===== config.mk =====
export PLATFORM = ihp-sg13g2
export DESIGN_NAME = buffer_unpacker
export DESIGN_NICKNAME = d
export VERILOG_FILES = /design/src/rtl/buffer_unpacker_pkg.sv /design/src/rtl/buffer_unpacker.sv
export SDC_FILE = /design/constraint.sdc
export NUM_CORES = 1
export LEC_CHECK = 0
export BUFFER_PORTS_ARGS = -buffer_cell sg13g2_buf_2
export CAP_MARGIN = 40
export CORE_ASPECT_RATIO = 1.75
export CORE_MARGIN = 17
export CORE_UTILIZATION = 49
export CTS_CLUSTER_SIZE = 8
export DETAILED_ROUTE_END_ITERATION = 6
export GPL_ROUTABILITY_DRIVEN = 0
export PLACE_DENSITY = 0.77
export SLEW_MARGIN = 40
export SYNTH_ARGS = -nofsm -noshare
export SYNTH_HDL_FRONTEND = slang
export SYNTH_SLANG_ARGS = --single-unit

===== constraint.sdc =====
create_clock -name clk -period 1 [get_ports clk]
set_clock_uncertainty 0.2 [all_clocks]
set_input_delay 0.15 -clock clk [delete_from_list [all_inputs] [get_ports clk]]
set_output_delay 0.15 -clock clk [all_outputs]
set_load 0.02 [all_outputs]

===== src/rtl/buffer_unpacker_pkg.sv =====
// Shared definitions for the buffer unpacker.
//   state_e     : FSM encoding (IDLE / EMIT / GAP_WAIT)
//   clog2_min1  : ceil(log2(value)), never less than 1, used to size counters
package buffer_unpacker_pkg;

  typedef enum logic [1:0] {
    ST_IDLE     = 2'd0,
    ST_EMIT     = 2'd1,
    ST_GAP_WAIT = 2'd2
  } state_e;

  // A counter over 1 or 2 values still needs one bit.
  function automatic int clog2_min1(input int value);
    return (value <= 2) ? 1 : $clog2(value);
  endfunction

endpackage


===== src/rtl/buffer_unpacker.sv =====
// buffer_unpacker
//   Drains the read side of a flow buffer one IN_WIDTH word at a time and
//   replays each word as IN_WIDTH/OUT_WIDTH narrower sub-words on a strobe
//   stream, with optional idle cycles between sub-words and a downstream stall.
//
// Ports
//   clk          in   1          clock
//   rst_n        in   1          synchronous, active-low reset
//   read_full    in   1          buffer head valid (already post-pop while read_delete=1)
//   read_data    in   IN_WIDTH   buffer head word (already post-pop while read_delete=1)
//   read_delete  out  1          registered pop strobe, one cycle per captured word
//   out_ready    in   1          downstream accepts a sub-word this cycle
//   out_nd       out  1          registered strobe: out_data valid
//   out_data     out  OUT_WIDTH  registered sub-word
//   busy         out  1          a word is held (FSM not idle)
module buffer_unpacker
  import buffer_unpacker_pkg::*;
#(
  parameter int IN_WIDTH  = 32,
  parameter int OUT_WIDTH = 8,
  parameter bit MSB_FIRST = 1'b1,
  parameter int GAP       = 0
) (
  input  logic                 clk,
  input  logic                 rst_n,
  input  logic                 read_full,
  input  logic [IN_WIDTH-1:0]  read_data,
  output logic                 read_delete,
  input  logic                 out_ready,
  output logic                 out_nd,
  output logic [OUT_WIDTH-1:0] out_data,
  output logic                 busy
);

  localparam int N     = IN_WIDTH / OUT_WIDTH;
  localparam int IDX_W = clog2_min1(N);
  localparam int GAP_W = clog2_min1(GAP + 1);
  localparam int SLOTS = 2 ** IDX_W;

  localparam logic [IDX_W-1:0] IDX_LAST   = IDX_W'(N - 1);
  localparam logic [GAP_W-1:0] GAP_RELOAD = GAP_W'((GAP > 0) ? GAP - 1 : 0);

  if ((IN_WIDTH % OUT_WIDTH) != 0) begin : g_width_check
    $error("buffer_unpacker: IN_WIDTH (%0d) is not a multiple of OUT_WIDTH (%0d)",
           IN_WIDTH, OUT_WIDTH);
  end

  state_e                state_q;
  logic [IN_WIDTH-1:0]   shreg_q;
  logic [IDX_W-1:0]      idx_q;
  logic [GAP_W-1:0]      gap_cnt_q;
  // Set when the sub-word just emitted was the last of its word, so that
  // GAP_WAIT knows whether to resume emitting or return to IDLE.
  logic                  last_q;

  // Sub-word table indexed by idx_q; padded to a power of two so every idx
  // value selects a defined entry.
  logic [OUT_WIDTH-1:0]  slice_w [SLOTS];

  for (genvar gi = 0; gi < SLOTS; gi++) begin : g_slice
    if (gi >= N) begin : g_pad
      assign slice_w[gi] = '0;
    end else if (MSB_FIRST) begin : g_msb
      assign slice_w[gi] = shreg_q[IN_WIDTH-1-gi*OUT_WIDTH -: OUT_WIDTH];
    end else begin : g_lsb
      assign slice_w[gi] = shreg_q[gi*OUT_WIDTH +: OUT_WIDTH];
    end
  end

  assign busy = (state_q != ST_IDLE);

  // read_delete is only ever set from registered state plus a sampled
  // read_full, never combinationally, because the buffer muxes on it.
  always_ff @(posedge clk) begin
    if (!rst_n) begin
      state_q     <= ST_IDLE;
      shreg_q     <= '0;
      idx_q       <= '0;
      gap_cnt_q   <= '0;
      last_q      <= 1'b0;
      read_delete <= 1'b0;
      out_nd      <= 1'b0;
      out_data    <= '0;
    end else begin
      read_delete <= 1'b0;
      out_nd      <= 1'b0;
      case (state_q)
        ST_IDLE: begin
          if (read_full) begin
            shreg_q     <= read_data;
            idx_q       <= '0;
            read_delete <= 1'b1;
            state_q     <= ST_EMIT;
          end
        end

        ST_EMIT: begin
          if (out_ready) begin
            out_nd   <= 1'b1;
            out_data <= slice_w[idx_q];
            if (idx_q != IDX_LAST) begin
              idx_q <= idx_q + 1'b1;
              if (GAP > 0) begin
                gap_cnt_q <= GAP_RELOAD;
                last_q    <= 1'b0;
                state_q   <= ST_GAP_WAIT;
              end
            end else if (GAP > 0) begin
              gap_cnt_q <= GAP_RELOAD;
              last_q    <= 1'b1;
              state_q   <= ST_GAP_WAIT;
            end else if (read_full) begin
              // Head already shows the next entry: chain words without a bubble.
              shreg_q     <= read_data;
              idx_q       <= '0;
              read_delete <= 1'b1;
            end else begin
              state_q <= ST_IDLE;
            end
          end
        end

        ST_GAP_WAIT: begin
          if (gap_cnt_q == '0) begin
            state_q <= last_q ? ST_IDLE : ST_EMIT;
          end else begin
            gap_cnt_q <= gap_cnt_q - 1'b1;
          end
        end

        default: state_q <= ST_IDLE;
      endcase
    end
  end

endmodule


==> results.json, run 1 <==
{
  "outcome": "finished with violations",
  "violations": "setup timing",
  "placeable_core_region_um2": 7570,
  "synth_top_cells_by_area": "dfrbpq_1 57%, nand4_1 9.2%, mux4_1 7.8%, o21ai_1 7.5%, inv_1 4.8%",
  "placement.io_buffers": 46,
  "drt.antenna.violating_nets": 0,
  "global_routing_usage_summed_across_all_routing_layers_pct": 8.02,
  "total_of_warnings_raised_by_yosys": 1,
  "fin_hold_ws_ns": 0.0284,
  "avgViaCountPerCell": 5.31,
  "dieArea_um2": 15400,
  "dr_total_vias": 1981,
  "leakage_nw": 160,
  "fin_crit_share_pct": 112,
  "floorplan.die.width_um": 101,
  "place_hpwl_um": 6030,
  "totalNegativeSetupSlack_ns": -3.68,
  "synth_area_um2": 3890,
  "maxSlewHeadroom_pct": 93.5,
  "number_of_global_route_vias_before_repair": 1981,
  "r2r_setup_slack_ns": -0.12,
  "share_comb_of_total_power_pct": 11.2,
  "placed_area_um2": 4880,
  "regToRegStartpoint": "idx_q[0]$_SDFFE_PN0P_",
  "setup_slack_placement_ns": -0.279,
  "hold_path.startpoint": "rst_n",
  "critPathArrivalTime_ns": 1.01,
  "routed_wl_um": 8370,
  "timing.final.ws_setup_ns": -0.120,
  "whs_endpoint": "idx_q[0]$_SDFFE_PN0P_",
  "maxCapViolations": 0,
  "antenna_found_initial": 0,
  "top_level_ports": 47,
  "n_antenna_cell": 0,
  "ir_drop_uv": 6740,
  "report.final.hold_viol_count": 0,
  "taps": 0,
  "layout_cell_share_with_drive_strength_beyond_1_pct": 25.5,
  "clock.fmax_mhz": 893,
  "initial_core_util_pct": 51.5,
  "setup-violations-final": 42,
  "grt_pass1_wl_um": 13200,
  "cts.htree.levels": 3,
  "stdcell_area_um2": 5800,
  "drv_fanout": 0,
  "postSynthAreaPerCell_um2": 18.3,
  "report.final.slew_viol_count": 0,
  "place_inst": 324,
  "yosys_cell_types": 20,
  "commonest_cells_after_routing_fill_and_taps_aside": "54 x buf_2, 45 x tiehi, 42 x dfrbpq_1",
  "worstPathRequired_ns": 0.89,
  "grt_setup_unrepaired": "yes",
  "syn_inst": 213,
  "seqPwrFrac_pct": 69.1,
  "p_int_mw": 3.12,
  "clock_sinks": 45,
  "grt_start_max_net_pins": 9,
  "critical_path.startpoint_type": "flip-flop",
  "setup.worst_path.class": "reg -> reg",
  "drt-pass1-iter-count": 4,
  "clkPwrFrac_pct": 19.7,
  "end_kind": "flip-flop",
  "r2r_end": "shreg_q[24]$_SDFFE_PN0P_",
  "drt-wirelength-per-cell_um": 22.5,
  "height_of_the_die_um": 152,
  "numCtsBuffers": 9,
  "layout_commonest_cell": "buf_2",
  "clockBufferDepth": 2,
  "tritoncts_clock_tree": "built",
  "root_buffer": "buf_4",
  "core_rows": 30,
  "drt_drc_violations_left": 0,
  "path_clk_slew_ns": 0.04,
  "fin_cells": 373,
  "r2r_cells": 4,
  "global_route.overflow_total": 0,
  "worst_pin_slew_ns": 0.164,
  "area_growth_pct": 49.0,
  "design.final.nets": 408,
  "flops_latches_synth": 45,
  "drt_first_iter_violations": 151,
  "period_needed_ns": 1.12,
  "total_switching_power_uw": 595,
  "synthDominantCellAreaShare_pct": 56.6,
  "whs_path_depth": 4,
  "p_per_area_nw_per_um2": 640,
  "hold_path_class": "in -> reg",
  "switching_share_pct": 16.0,
  "timing.critical_path.fanout_max": 8,
  "synth.largest_area_cell": "dfrbpq_1",
  "worstSkewPairLatency_ns": 0.23,
  "synth-seq-area-share_pct": 56.6
}
-- worst max-delay path, cell delays in order (launching register included) --
cell and delay [ns]:
dfrbpq_2 0.20, nand4_1 0.13, a21o_2 0.24, buf_8 0.11
o21ai_1 0.10
-- worst max-delay path by stage --
stage	slack, ns	depth (start not counted)	from	endpoint
final	-0.12	4	idx_q[0]$_SDFFE_PN0P_	shreg_q[24]$_SDFFE_PN0P_
after global placement	-0.13	5	read_full	shreg_q[6]$_SDFFE_PN0P_
after CTS	-0.09	4	idx_q[0]$_SDFFE_PN0P_	shreg_q[22]$_SDFFE_PN0P_
after global routing	-0.19	4	idx_q[0]$_SDFFE_PN0P_	shreg_q[24]$_SDFFE_PN0P_
after detailed placement	-0.28	7	read_full	shreg_q[14]$_SDFFE_PN0P_
after floorplan	-0.07	6	state_q[0]$_SDFFE_PN0P_	shreg_q[0]$_SDFFE_PN0P_
-- metrics by stage --
stage / power, mW / utilization, %
2_1_floorplan: 2.75 / -
6_report: 3.71 / 76.7
3_3_place_gp: 2.88 / 64.4
3_5_place_dp: 2.89 / 64.5
5_1_grt: 3.83 / 76.7
4_1_cts: 3.71 / 75.3
-- Yosys cell counts (all sizes together) --
cell	n
xor2	1
a21oi	10
buf	20
nand2	17
nor2b	1
mux4	8
dfrbpq	45
tiehi	1
nor2	4
inv	34
o21ai	32
a22oi	1
a21o	1
nand4	33
nand2b	2
nand3	2
and2	1
-- power groups by stage --
stage,Clock (mW),Combinational (mW),Sequential (mW)
floorplan,0,0.154,2.59
global placement,0,0.283,2.59
detailed placement,0,0.292,2.60
CTS,0.751,0.394,2.57
global route,0.813,0.451,2.57
finish,0.731,0.415,2.57
-- per-layer routing --
layer | GRT usage, % | routed length [um] | up-vias
Metal5 | 0 | 0 | -
Metal4 | 0 | 530 | 0
Metal3 | 9.17 | 2790 | 68
Metal2 | 25.2 | 5060 | 860
Metal1 | - | - | 1053
-- layout make-up --
class / instances / area, um^2
multi-input combinational: 113 / 1320
timing repair buffer: 124 / 1620
clock inverter: 3 / 16.3
sequential: 45 / 2210
inverter: 34 / 185
fill: 307 / 1760
tie: 45 / 327
clock buffer: 9 / 131
-- logic make-up (layout without fill, tap and decap cells) --
| family | count (synthesis) | after routing | share of synthesized area (%) |
|---|---|---|---|
| DFF | 45 | 45 | 56.6 |
| other | 1 | 45 | 0.186 |
| and+or+nand+nor | 60 | 60 | 14.5 |
| xor gates and xnor gates | 1 | 1 | 0.373 |
| AOI/OAI and AO/OA | 44 | 44 | 10.4 |
| muxes | 8 | 8 | 7.83 |
| buffers and inverters | 54 | 170 | 10.1 |
-- state kept, by name, indices dropped and copies added (netlist names) --
| signal | flops |
|---|---|
| shreg_q | 32 |
| out_data | 8 |
| read_delete | 1 |
| idx_q | 2 |
| out_nd | 1 |
| state_q | 1 |
-- what timing repair did --
item	CTS	global route
gates resized for setup	15	18
endpoints found under the hold margin	33	0
hold buffers	34	0
setup endpoints to repair	43	43
setup buffers	1	2
pin swaps	4	4
(Power assumes the default switching activity.)
==> inputs of run 2 (changes only) <==
SKIP_CTS_REPAIR_TIMING = 1   (was unset)
==> results.json, run 2 (synthesized netlist as in run 1, its figures left out) <==
{
  "totalNegativeSetupSlack_ns": -5.07,
  "setup.worst_path.class": "reg -> reg",
  "leakage_nw": 160,
  "maxSlewHeadroom_pct": 94.1,
  "place_hpwl_um": 6030,
  "n_antenna_cell": 0,
  "worstSkewPairLatency_ns": 0.24,
  "critPathArrivalTime_ns": 1.11,
  "regMostFlops": "shreg_q",
  "timing.critical_path.slowest_cell_delay_ns": 0.25,
  "seq_area_um2": 2210,
  "hold_path_class": "in -> reg",
  "clockBufferDepth": 2,
  "slowest_stage": "a21o_2",
  "path_clk_slew_ns": 0.05,
  "period_needed_ns": 1.20,
  "grt_start_max_net_pins": 9,
  "layout_cell_share_with_drive_strength_beyond_1_pct": 23.3,
  "taps": 0,
  "global_route.overflow_total": 0,
  "top_level_ports": 47,
  "fin_hold_ws_ns": 0.0265,
  "avgViaCountPerCell": 5.44,
  "p_per_area_nw_per_um2": 652,
  "report.final.slew_viol_count": 0,
  "timing.critical_path.fanout_max": 7,
  "area_growth_pct": 46.3,
  "dr_total_vias": 2030,
  "global_routing_usage_summed_across_all_routing_layers_pct": 7.02,
  "critical_path.cell_chain": "nand4_1, a21o_2, buf_1, buf_4, o21ai_1",
  "largest_register_ff_count": 32,
  "clock_sinks": 45,
  "placement.io_buffers": 46,
  "drt_drc_violations_left": 0,
  "stdcell_area_um2": 5700,
  "outcome": "finished with violations",
  "cts.htree.levels": 3,
  "largestRegisters": "shreg_q: 32 flops, out_data: 8 flops, idx_q: 2 flops",
  "final_core_utilization_pct": 75.3,
  "drt-wirelength-per-cell_um": 23.2,
  "multi_input_area_um2": 1300,
  "initial_core_util_pct": 51.5,
  "report.final.hold_viol_count": 0,
  "worstPathRequired_ns": 0.91,
  "end_kind": "flip-flop",
  "grt_pass1_wl_um": 11500,
  "power.total_mw": 3.71,
  "violations": "setup timing",
  "dieArea_um2": 15400,
  "maxCapViolations": 0,
  "grt_setup_unrepaired": "yes",
  "ir_drop_uv": 5100,
  "critical_path.startpoint_type": "flip-flop",
  "root_buffer": "buf_4",
  "design.final.nets": 408,
  "setup-violations-final": 42,
  "fin_cells": 373,
  "drv_fanout": 0,
  "clock.fmax_mhz": 835,
  "fin_crit_share_pct": 120,
  "drt-pass1-iter-count": 4,
  "placeable_core_region_um2": 7570,
  "drt_first_iter_violations": 208,
  "commonest_cells_after_routing_fill_and_taps_aside": "55 x buf_2, 45 x tiehi, 42 x dfrbpq_1",
  "core_rows": 30,
  "fillerInstances": 328,
  "routed_wl_um": 8640,
  "floorplan.die.width_um": 101,
  "antenna_found_initial": 0,
  "tritoncts_clock_tree": "built",
  "worst_pin_slew_ns": 0.148,
  "placed_area_um2": 4880,
  "number_of_global_route_vias_before_repair": 1759,
  "layout_commonest_cell": "buf_2",
  "height_of_the_die_um": 152,
  "setup_slack_placement_ns": -0.279,
  "timing.final.ws_setup_ns": -0.198,
  "place_inst": 324,
  "numCtsBuffers": 9,
  "drt.antenna.violating_nets": 0
}
run 2: cell count changes in the layout (fill, tap and decap cells not counted):
cell / change
buf_2: +1
nand2_1: +5
buf_1: +3
a21oi_1: +1
nand2b_1: -1
a21oi_2: -1
buf_16: -2
nand2_2: -5
buf_4: -2
nand2b_2: +1
run 2: where the power goes:
| group | total (mW) | internal [mW] | switching [mW] |
|---|---|---|---|
| Combinational | 0.410 | 0.235 | 0.175 |
| Clock | 0.736 | 0.339 | 0.397 |
| Sequential | 2.57 | 2.54 | 0.0305 |
run 2: final timing paths:
| check | start | end | slack [ns] | depth (start not counted) |
|---|---|---|---|---|
| max reg2reg | idx_q[0]$_SDFFE_PN0P_ | shreg_q[23]$_SDFFE_PN0P_ | -0.20 | 5 |
| max | idx_q[0]$_SDFFE_PN0P_ | shreg_q[23]$_SDFFE_PN0P_ | -0.20 | 5 |
| min | rst_n | out_data[2]$_SDFFE_PN0P_ | 0.03 | 4 |
| min reg2reg | out_data[2]$_SDFFE_PN0P_ | out_data[2]$_SDFFE_PN0P_ | 0.10 | 2 |
run 2: final cells by class:
type                       count  area share [%]
tie                           45            5.73
multi-input combinational    113            22.8
sequential                    45            38.8
timing repair buffer         124            26.9
inverter                      34            3.25
clock inverter                 3           0.287
clock buffer                   9            2.29
run 2: per-layer routing:
| layer | up-vias | wire (um) | global-route usage (%) |
|---|---|---|---|
| Metal2 | 875 | 5250 | 21.5 |
| Metal4 | 3 | 546 | 0 |
| Metal3 | 98 | 2820 | 8.45 |
| Metal1 | 1054 | - | - |
| Metal5 | - | 24 | 0 |
run 2: critical path, delay by kind of cell (launching register included):
| family | cells | cell delay [ns] |
|---|---|---|
| buf+inv | 2 | 0.18 |
| compound gates | 2 | 0.34 |
| simple gates | 1 | 0.15 |
| flops | 1 | 0.20 |
